<file path="src/rtl/rr_pipe_arb.sv">
// Packet-granular round-robin arbiter feeding one registered valid/ready stage.
// A requester that starts a multi-beat packet owns the stage until its last beat is accepted.
module rr_pipe_arb #(
  parameter int N_REQ = 4,
  parameter int DW    = 16,
  parameter int SW    = 2
) (
  input  logic                clk,
  input  logic                rst,
  input  logic [N_REQ-1:0]    req_vld,
  output logic [N_REQ-1:0]    req_rdy,
  input  logic [N_REQ*DW-1:0] req_data,
  input  logic [N_REQ-1:0]    req_last,
  output logic                out_vld,
  input  logic                out_rdy,
  output logic [DW-1:0]       out_data,
  output logic                out_last,
  output logic [SW-1:0]       out_src
);

  typedef enum logic {IDLE, LOCKED} state_t;

  localparam logic [SW-1:0] LAST_IDX = SW'(N_REQ - 1);

  state_t          state_q, state_d;
  logic [SW-1:0]   ptr_q, ptr_d;
  logic [SW-1:0]   owner_q, owner_d;

  logic            vld_p0_q;
  logic [DW-1:0]   data_p0_q;
  logic            last_p0_q;
  logic [SW-1:0]   src_p0_q;

  logic            stg_rdy;
  logic [SW:0]     scan_sum;
  logic [SW-1:0]   gnt_idx;
  logic            gnt_fnd;
  logic [SW-1:0]   sel;
  logic            sel_vld;
  logic            accept;

  assign stg_rdy = ~vld_p0_q | out_rdy;

  // Rotating priority scan starting at ptr_q; first valid requester wins.
  always_comb begin
    scan_sum = '0;
    gnt_idx  = '0;
    gnt_fnd  = 1'b0;
    for (int k = 0; k < N_REQ; k++) begin
      scan_sum = {1'b0, ptr_q} + (SW+1)'(k);
      if (scan_sum >= (SW+1)'(N_REQ)) scan_sum = scan_sum - (SW+1)'(N_REQ);
      if (!gnt_fnd && req_vld[scan_sum[SW-1:0]]) begin
        gnt_fnd = 1'b1;
        gnt_idx = scan_sum[SW-1:0];
      end
    end
  end

  always_comb begin
    state_d = state_q;
    ptr_d   = ptr_q;
    owner_d = owner_q;
    sel     = gnt_idx;
    sel_vld = gnt_fnd;
    if (state_q == LOCKED) begin
      sel     = owner_q;
      sel_vld = req_vld[owner_q];
    end
    // No handshake may complete on a reset edge, so nothing is offered.
    if (rst) sel_vld = 1'b0;
    accept  = sel_vld & stg_rdy;
    req_rdy = '0;
    if (sel_vld) req_rdy[sel] = stg_rdy;
    if (accept) begin
      if (req_last[sel]) begin
        state_d = IDLE;
        ptr_d   = (sel == LAST_IDX) ? '0 : sel + SW'(1);
      end else begin
        state_d = LOCKED;
        owner_d = sel;
      end
    end
  end

  always_ff @(posedge clk) begin
    if (rst) begin
      state_q <= IDLE;
      ptr_q   <= '0;
      owner_q <= '0;
    end else begin
      state_q <= state_d;
      ptr_q   <= ptr_d;
      owner_q <= owner_d;
    end
  end

  // Stage p0: output register, advances whenever it is empty or being drained.
  always_ff @(posedge clk) begin
    if (rst) begin
      vld_p0_q  <= 1'b0;
      data_p0_q <= '0;
      last_p0_q <= 1'b0;
      src_p0_q  <= '0;
    end else if (stg_rdy) begin
      vld_p0_q <= accept;
      if (accept) begin
        data_p0_q <= req_data[sel*DW +: DW];
        last_p0_q <= req_last[sel];
        src_p0_q  <= sel;
      end
    end
  end

  assign out_vld  = vld_p0_q;
  assign out_data = data_p0_q;
  assign out_last = last_p0_q;
  assign out_src  = src_p0_q;

endmodule

</file>
<file path="config.mk">
export PLATFORM = asap7
export DESIGN_NAME = rr_pipe_arb
export DESIGN_NICKNAME = d
export VERILOG_FILES = /design/src/rtl/rr_pipe_arb.sv
export SDC_FILE = /design/constraint.sdc
export NUM_CORES = 1
export LEC_CHECK = 0
export ABC_AREA = 1
export BUFFER_PORTS_ARGS = -buffer_cell BUFx4_ASAP7_75t_R
export CAP_MARGIN = 30
export CORE_MARGIN = 1
export CORE_UTILIZATION = 45
export CORNER = WC
export CTS_CLUSTER_SIZE = 20
export DETAILED_ROUTE_END_ITERATION = 12
export PLACE_DENSITY = 0.82
export RECOVER_POWER = 50
export SYNTH_ARGS = -nofsm -noshare
export SYNTH_HDL_FRONTEND = slang
export SYNTH_SLANG_ARGS = --single-unit
export TNS_END_PERCENT = 50
</file>
<file path="constraint.sdc">
# times in ps, capacitances in fF
create_clock -name clk -period 807 [get_ports clk]
set_input_delay 242.1 -clock clk [delete_from_list [all_inputs] [get_ports clk]]
set_output_delay 242.1 -clock clk [all_outputs]
set_load 10 [all_outputs]
</file>
## After elaboration in Yosys (flattened, before gate mapping)

Index checks and enable logic that the tools add are counted.

| word-level totals | value |
|---|---|
| bits in registers | 25 |
| word-level logic and storage cells | 75 |

| operators by class | value |
|---|---|
| add/subtract/negate cells | 8 |
| order comparisons | 11 |
| equal/unequal tests | 1 |
| shift operators | 1 |
| mux-type cells | 32 |
| bitwise logic cells | 5 |
| reductions and logical operators | 10 |

Operator list:

| kind | count |
|---|---|
| indexed part select 64 x 7 -> 16 bit | 1 |
| 2-to-1 mux 2 bit | 10 |
| less-than comparator 2 x 3 -> 1 bit, second input constant | 6 |
| 2-to-1 mux 1 bit | 14 |
| binary-select mux 1 bit (select 2 bit) | 6 |
| greater-or-equal comparator 3 bit, second input constant | 3 |
| subtractor 2 x 1 -> 2 bit, second input constant | 4 |
| adder 2 x 2 -> 3 bit, second input constant | 2 |
| AND reduction 2 bit | 3 |
| AND 4 bit | 1 |
| logical AND 1 bit | 4 |
| 2-to-1 mux 4 bit | 1 |
| adder 2 x 1 -> 3 bit, second input constant | 1 |
| greater-or-equal comparator 2 x 3 -> 1 bit, second input constant | 1 |
| logical NOT 1 bit | 3 |
| adder 2 x 1 -> 2 bit, second input constant | 1 |
| demux 1 bit (select 2 bit) | 1 |
| == test 2 bit, second input constant | 1 |
| greater-or-equal comparator 2 x 1 -> 1 bit, second input constant | 1 |
| inverter 1 bit | 2 |
| AND 1 bit | 1 |
| OR 1 bit | 1 |

## Longest topological paths before layout

Gate-level depths: netlist of the first run.

| logic depth | value |
|---|---|
| depth after elaboration | 21 |
| depth in mapped cells | 15 |

## Worst setup path after synthesis of the first run

Ideal clock, no wire load.

| path | value |
|---|---|
| path type | input-to-output |
| from | in req_vld[0] |
| to | out req_rdy[3] |
| data arrival time | 613.1 ps |
| required time | 564.9 ps |
| setup slack | -48.2 ps |
| stages | 11 |
| buffers on the path | 2 |
| cells stage by stage | INVx1 NAND2x1 NAND2x1 OAI21x1 NOR2x1 INVx1 NAND2x1 OAI21x1 BUFx5 BUFx4f NOR2x1 |

| on the way | value |
|---|---|
| cells in the longest elaborated chain, start to end | 19 |
| elaborated cells on any way between the ends | 34 |

Ends and longest elaborated chain:

| what | line | source |
|---|---|---|
| from (decl) | 10 | `input logic [N_REQ-1:0] req_vld,` |
| binary-select mux 1 bit (select 2 bit) | 52 | `if (!gnt_fnd && req_vld[scan_sum[SW-1:0]]) begin` |
| 2-to-1 mux 1 bit (implied by the code) | 52 |  |
| 2-to-1 mux 1 bit | 52 |  |
| logical NOT 1 bit | 52 |  |
| logical AND 1 bit | 52 |  |
| 2-to-1 mux 1 bit | 52 |  |
| logical NOT 1 bit | 52 |  |
| logical AND 1 bit | 52 |  |
| [... 3 more ...] | -- |  |
| 2-to-1 mux 2 bit | 52 |  |
| 2-to-1 mux 2 bit | 65 | `if (state_q == LOCKED) begin` |
| less-than comparator 2 x 3 -> 1 bit (implied by the code) / greater-or-equal comparator 2 x 1 -> 1 bit (equally long branches) | 73 | `if (sel_vld) req_rdy[sel] = stg_rdy;` |
| logical AND 1 bit (implied by the code) | 73 |  |
| 2-to-1 mux 1 bit (implied by the code) | 73 |  |
| demux 1 bit (select 2 bit) | 73 |  |
| AND 4 bit (no source line) | -- |  |
| 2-to-1 mux 4 bit (*) | 73 |  |
| to (decl) | 11 | `output logic [N_REQ-1:0] req_rdy,` |

Mark *: on every way between the ends. The rest lies on a longest branch, timed or not. The select of a mux whose other input is x is not followed.

## Final worst setup path of the first run

| path | value |
|---|---|
| from | in req_vld[2] |
| to | out req_rdy[3] |

The elaborated chain is that of the path after synthesis.

==> results of run 1 <==
power by group through the flow:
stage / combinational, mW / clock (mW) / sequential (mW)
2_1_floorplan: 0.306 / 0 / 0.0556
3_3_place_gp: 0.342 / 0 / 0.0569
3_5_place_dp: 0.344 / 0 / 0.0572
4_1_cts: 0.364 / 0.0161 / 0.0559
5_1_grt: 0.381 / 0.0171 / 0.0566
6_report: 0.364 / 0.0159 / 0.0558
what timing repair did:
item / CTS / global route
setup buffers: 6 / 6
endpoints found under the setup margin: 4 / 4
gates cloned: 0 / 0
gates resized for setup: 42 / 12
pin swaps: 23 / 11
worst max-delay path: stages:
cell and delay, ps:
BUFx12f 22, BUFx12f 25, AND2x4 28, OAI21x1 21, OAI21x1 31, NOR2x1 30
INVx1 19, NAND2x1 24, OAI21x1 24, BUFx3 36, NOR2x2 16, BUFx6f 35
cell type report:
class,instances,area share
clock buffer,4,0.008522
inverter,40,0.03938
multi-input combinational,225,0.4937
timing repair buffer,138,0.2739
sequential,25,0.1469
tap,64,0.03761
routing by layer:
layer  global-route usage  vias up
M1                      -     1257
M2                 0.1759     1527
M3                 0.1653      160
M4                0.04340       68
M5                0.03839        0
M6                      0        0
M7                      0        -
cell families (layout without fill, tap and decap cells):
kind of cell              after synthesis  count (layout)  share of synthesized area
xor gates and xnor gates                3               3                    0.01391
AOI/OAI and AO/OA                     136             136                     0.4254
buffers and inverters                  61             182                     0.1151
DFF                                    25              25                     0.2108
and+or+nand+nor                        86              86                     0.2348
how the worst max path moves through the flow:
stage	end	slack (ps)	cells after the start
after floorplan	req_rdy[3]	-12	11
after global placement	req_rdy[0]	-37	11
after detailed placement	req_rdy[0]	-44	11
after CTS	req_rdy[3]	1	12
after global routing	req_rdy[3]	-4	12
final	req_rdy[3]	6	12
registers in the layout, indices dropped and copies added (netlist names):
register,cells
out_data,16
out_last,1
out_src,2
out_vld,1
owner_q,2
ptr_q,2
state_q,1
cells in the final DEF, fill, tap and decap left out:
| cell type | n |
|---|---|
| OAI21x1 | 31 |
| AO21x1 | 34 |
| BUFx12f | 3 |
| BUFx6f | 9 |
| OAI22x1 | 1 |
| AOI21x1 | 48 |
| AND3x4 | 1 |
| NOR2x2 | 10 |
| XNOR2x2 | 1 |
| INVx6 | 1 |
| AND2x2 | 16 |
| AOI211x1 | 2 |
| BUFx2 | 49 |
| BUFx4 | 70 |
| INVx1 | 35 |
| INVx3 | 1 |
| INVx4 | 2 |
| NOR2x1 | 18 |
| NAND2x1 | 20 |
| BUFx3 | 9 |
| NAND3x1 | 1 |
| INVx2 | 1 |
| AND3x1 | 2 |
| AND2x4 | 2 |
| AO21x2 | 1 |
| DFFHQNx1 | 25 |
| BUFx10 | 2 |
| XOR2x2 | 2 |
| OA21x2 | 19 |
| OR3x1 | 1 |
| NAND2x2 | 15 |
through the flow:
stage | cells | setup TNS, ps | power (mW) | hold WS (ps)
floorplan | 311 | -16.16 | 0.3613 | 83.32
CTS | 490 | 0 | 0.4357 | 84.93
finish | 496 | 0 | 0.4359 | 83.23
detailed placement | 480 | -554.1 | 0.4017 | 84.86
global placement | 480 | -380.1 | 0.3990 | 85.51
global route | 496 | -4.201 | 0.4547 | 85.31
==> flow_metrics.tcl, run 1 <==
set metrics [dict create \
    gp_congestion 0.5739 \
    clk_pin_slew_ps 66 \
    synth_nets 386 \
    grt_pass1_wl_um 1299 \
    finalWorstPathRequiredPeriod_ps 800.7 \
    syn_inst 311 \
    sw_frac_of_total 0.5273 \
    ctsHoldBuffers 0 \
    detail-route-antenna-nets 0 \
    vias 3012 \
    synthToLayoutAreaGrowth_pct 43.46 \
    report.final.slew_viol_count 0 \
    drc 0 \
    slew_headroom 0.09429 \
    die_w_um 10.77 \
    cts_root_buf "BUFx2" \
    setup_ws_ps 6.290 \
    drive_above_1_share 0.4954 \
    htree_levels 1 \
    wirelength_m2_um 259 \
    status "finished clean" \
    grt_pass1_vias 3092 \
    row_count 32 \
    first_iter_violations 44 \
    setup_viol 0 \
    p_clk_frac 0.037 \
    fmax_mhz 1249 \
    seq_area_um2 7.290 \
    grt_max_degree 39 \
    reg2reg_from "ptr_q[0]" \
    tritoncts "done" \
    intPower_uw 205.4 \
    seqPwrFrac 0.128 \
    r2r_slack_ps 79 \
    multi_input_area_um2 24.49 \
    syn_area_per_cell_um2 0.1112 \
    hold-path-cell-count 1 \
    design_area_um2 49.62 \
    worst_slew_pin_slew_ps 289.8 \
    p_leak_nw 620.0 \
    viasPerCell 6.073 \
    power_density_nw_per_um2 8785 \
    cts-buffers-inserted 3 \
    grt_overflow_total 0 \
    clk_latency_ps 76 \
    fillCellCount 399 \
    top_layer "M5" \
    rr_endpoint "out_data[5]" \
    synth.distinct_cells 26 \
    worstSetupPathType "in2out" \
    maxCapViolations 0 \
    cp_max_fo 3 \
    grt.total_usage 0.08610 \
    switchingPower_uw 229.8 \
    cts.path.max_buffers 2 \
    drt_wl_total_um 797 \
    min_from "out_last" \
    numClockSinks 25 \
    min_to "out_last" \
    routed-wl-m4_um 99 \
    synth_ff_type "DFFHQNx1" \
    place_ws_ps -43.65 \
    fin_util 0.6605 \
    netlist_top_cells_area "DFFHQNx1 21%, AOI21x1 16%, OAI21x1 10%, AO21x1 8.9%, NAND2x1 7.6%" \
    layout.nets 508 \
    synth_area_leader_cell "DFFHQNx1" \
    synth_top_area_frac 0.2108 \
    netlist_area_um2 34.58 \
    rsz0062_at_grt "true" \
    finalClockSkew_ps 8.343 \
    fin_crit_sh 0.9922 \
    end_kind "primary output" \
    vdd_drop_max_uv 3035 \
    cp.required_ps 565 \
    io_buffers 98 \
    yosys_warnings 1 \
    synth_commonest_cells "48 x AOI21x1, 39 x INVx1, 35 x AO21x1" \
    initial_core_util 0.4604 \
    arrival_ps 559 \
    ys_ff_latch 25 \
    core_area_um2 75.12 \
    m3_length_um 368 \
    n_antenna_cell 0 \
    power_frac_comb 0.835 \
    worst_hold_path_type "reg2reg" \
    hpwl_um 643.1 \
    ys_seq_area_frac 0.2108 \
    finalHoldViolations 0 \
    die-area_um2 115.9 \
    placed_area_um2 46.90 \
    critPathLaunch "req_vld[2]" \
    first_pass_iters 3 \
    die_h_um 10.77 \
    ff2ff_path_depth 17 \
    synthArstFlopShare 0 \
    synth.most_common_cell "AOI21x1" \
    ios 99 \
    wl_per_cell_um 1.607 \
    startpoint_type "primary input" \
]
No activity file was read; power rests on OpenSTA's default activity.
==> run 2, diff against run 1 <==
Settings changed: ABC_AREA 1 to not set, CORE_ASPECT_RATIO set to 1.25, PLACE_DENSITY 0.82 to not set, PLACE_DENSITY_LB_ADDON set to 0.3.
==> run 2 against run 1 <==
Hold slack better by 0.68 ps. Clock skew is 1.0 ps lower. Critical path depth decreased by 5. Critical path type unchanged. Final area down 19%. Sequential cell count is the same. First-iteration DRC count increased by 55%.
==> flow_metrics.tcl, run 2 <==
set metrics [dict create \
    synth.most_common_cell "NAND2x1" \
    synth_compound_area_frac 0.3345 \
    finalHoldViolations 0 \
    layout_common_cells "78 x BUFx4, 69 x NAND2x1, 33 x BUFx2" \
    gp_congestion 0.5137 \
    io_buffers 98 \
    crit_chain "BUFx4 > INVx1 > OR4x1 > AO221x2 > AND3x2 > AND3x2 > BUFx4" \
    setup_viol 0 \
    setup_ws_ps 9.195 \
    power_density_nw_per_um2 4816 \
    arrival_ps 556 \
    crit_family "simple AND/OR/NAND/NOR gates" \
    row_count 33 \
    ctsHoldBuffers 0 \
    r2r_slack_ps 211 \
    vias 2602 \
    fmax_mhz 1253 \
    min_from "out_last" \
    syn_inst 242 \
    place_ws_ps 10.09 \
    final_common_cell "BUFx4" \
    syn_area_per_cell_um2 0.1232 \
    core_area_um2 64.47 \
    cp.required_ps 565 \
    finalClockSkew_ps 7.335 \
    die_w_um 9.280 \
    synth_area_leader_cell "DFFHQNx1" \
    cts_root_buf "BUFx2" \
    p_leak_nw 453.4 \
    hold-path-cell-count 1 \
    clk_pin_slew_ps 60 \
    clk_latency_ps 72 \
    rr_endpoint "state_q" \
    ys_seq_area_frac 0.2445 \
    worstSetupPathType "in2out" \
    worst_slew_pin_slew_ps 188.8 \
    drive_above_1_share 0.4821 \
    reg2reg_from "ptr_q[1]" \
    ios 99 \
    startpoint_type "primary input" \
    drc 0 \
    end_kind "primary output" \
    netlist_top_cells_area "DFFHQNx1 24%, NAND2x1 20%, AOI211x1 13%, AO33x2 7.8%, INVx1 3.8%" \
    netlist_area_um2 29.82 \
    grt_max_degree 34 \
    slew_headroom 0.4101 \
    grt_pass1_wl_um 1173 \
    synth_nets 317 \
    viasPerCell 6.473 \
    wl_per_cell_um 1.786 \
    cp_max_fo 7 \
    min_to "out_last" \
    grt.total_usage 0.08723 \
    synthToLayoutAreaGrowth_pct 34.87 \
    rsz0062_at_grt "false" \
    cts_setup_buffers 0 \
    tritoncts "done" \
    drt_wl_total_um 718 \
    numClockSinks 25 \
    synthSimpleGateAreaFrac 0.3042 \
    hpwl_um 583.4 \
    largest_reg_flops 16 \
    htree_levels 1 \
    synth_comb_area_leader "compound AO/OA/AOI/OAI gates" \
    ys_ff_latch 25 \
    synth_top_area_frac 0.2445 \
    yosys_warnings 1 \
    cts.path.max_buffers 2 \
    synth_xor_area_frac 0.005379 \
    report.final.slew_viol_count 0 \
    detail-route-antenna-nets 0 \
    synth_commonest_cells "69 x NAND2x1, 26 x INVx1, 25 x DFFHQNx1" \
    synth_fa_ha_area_frac 0 \
    layout.nets 412 \
    die-area_um2 103.0 \
    cts-buffers-inserted 3 \
    synth.distinct_cells 34 \
    cpPeakStageDelay_ps 51 \
    grt_pass1_vias 2630 \
    grt_overflow_total 0 \
    initial_core_util 0.4625 \
    vdd_drop_max_uv 1518 \
    synth_ff_type "DFFHQNx1" \
    synthArstFlopShare 0 \
    worst_hold_path_type "reg2reg" \
    post_cts_resized 0 \
    n_antenna_cell 0 \
    finalWorstPathRequiredPeriod_ps 797.8 \
    crit_buf_inv 3 \
    ff2ff_path_depth 8 \
    die_h_um 11.10 \
    first_pass_iters 4 \
    status "finished clean" \
    first_iter_violations 68 \
    fin_util 0.6237 \
    slowest_stage "BUFx4" \
    fin_crit_sh 0.9886 \
    fillCellCount 395 \
    maxCapViolations 0 \
]
run 2: how the worst max path moves through the flow:
stage	from	end	slack [ps]	depth (start not counted)
finish	req_vld[3]	req_rdy[0]	9	7
detailed placement	req_vld[0]	req_rdy[0]	10	7
floorplan	req_vld[1]	req_rdy[2]	-11	7
global route	req_vld[3]	req_rdy[0]	1	7
CTS	req_vld[0]	req_rdy[0]	10	7
global placement	req_vld[3]	req_rdy[0]	13	7
run 2: cell type report:
type | count | area (µm²) | area share
inverters | 29 | 1.312 | 0.03263
multi-input cells | 170 | 19.23 | 0.4782
repair buffers | 108 | 10.16 | 0.2527
clock buffers | 4 | 0.2916 | 0.007252
flip-flops and latches | 25 | 7.290 | 0.1813
well taps | 66 | 1.925 | 0.04786
run 2: routing by layer:
layer  global-route usage  wire [µm]  share of wire  vias to the layer above
M7                      0          0              0                        -
M3                 0.1892        361           0.50                      163
M1                      -          -              -                     1049
M4                0.02017         53          0.074                       62
M6                      0          0              0                        0
M2                 0.1710        241           0.34                     1328
M5                0.04163         61          0.085                        0
run 2: per-stage QoR:
step	std cells	setup TNS (ps)	hold WS (ps)	power [mW]	cell area, µm²
after global routing	402	0	87.12	0.2017	40.21
after floorplan	242	-11.08	82.53	0.1630	29.83
after CTS	402	0	84.86	0.1988	40.79
after detailed placement	398	0	85.05	0.1873	40.50
after global placement	398	0	84.96	0.1864	40.50
final	402	0	83.90	0.1936	40.21
run 2: worst reg2reg max path, stage delays in order, from the launching register on:
cell and delay [ps]:
DFFHQNx1 139, INVx2 36, AO21x1 37, AO32x1 50, AO221x2 64, BUFx3 79
OA211x2 106, AO21x1 44, AOI211x1 24
run 2: logic make-up after synthesis:
family / count (synthesis)
simple gates: 100
compound gates: 69
buf+inv: 47
flops: 25
xor+xnor: 1
run 2: where the power goes:
part           total [mW]  leakage [nW]  switching [mW]  internal, mW
logic               0.130           380          0.0788        0.0513
clock network      0.0120          3.77         0.00801       0.00394
registers          0.0513          69.7         0.00800        0.0432
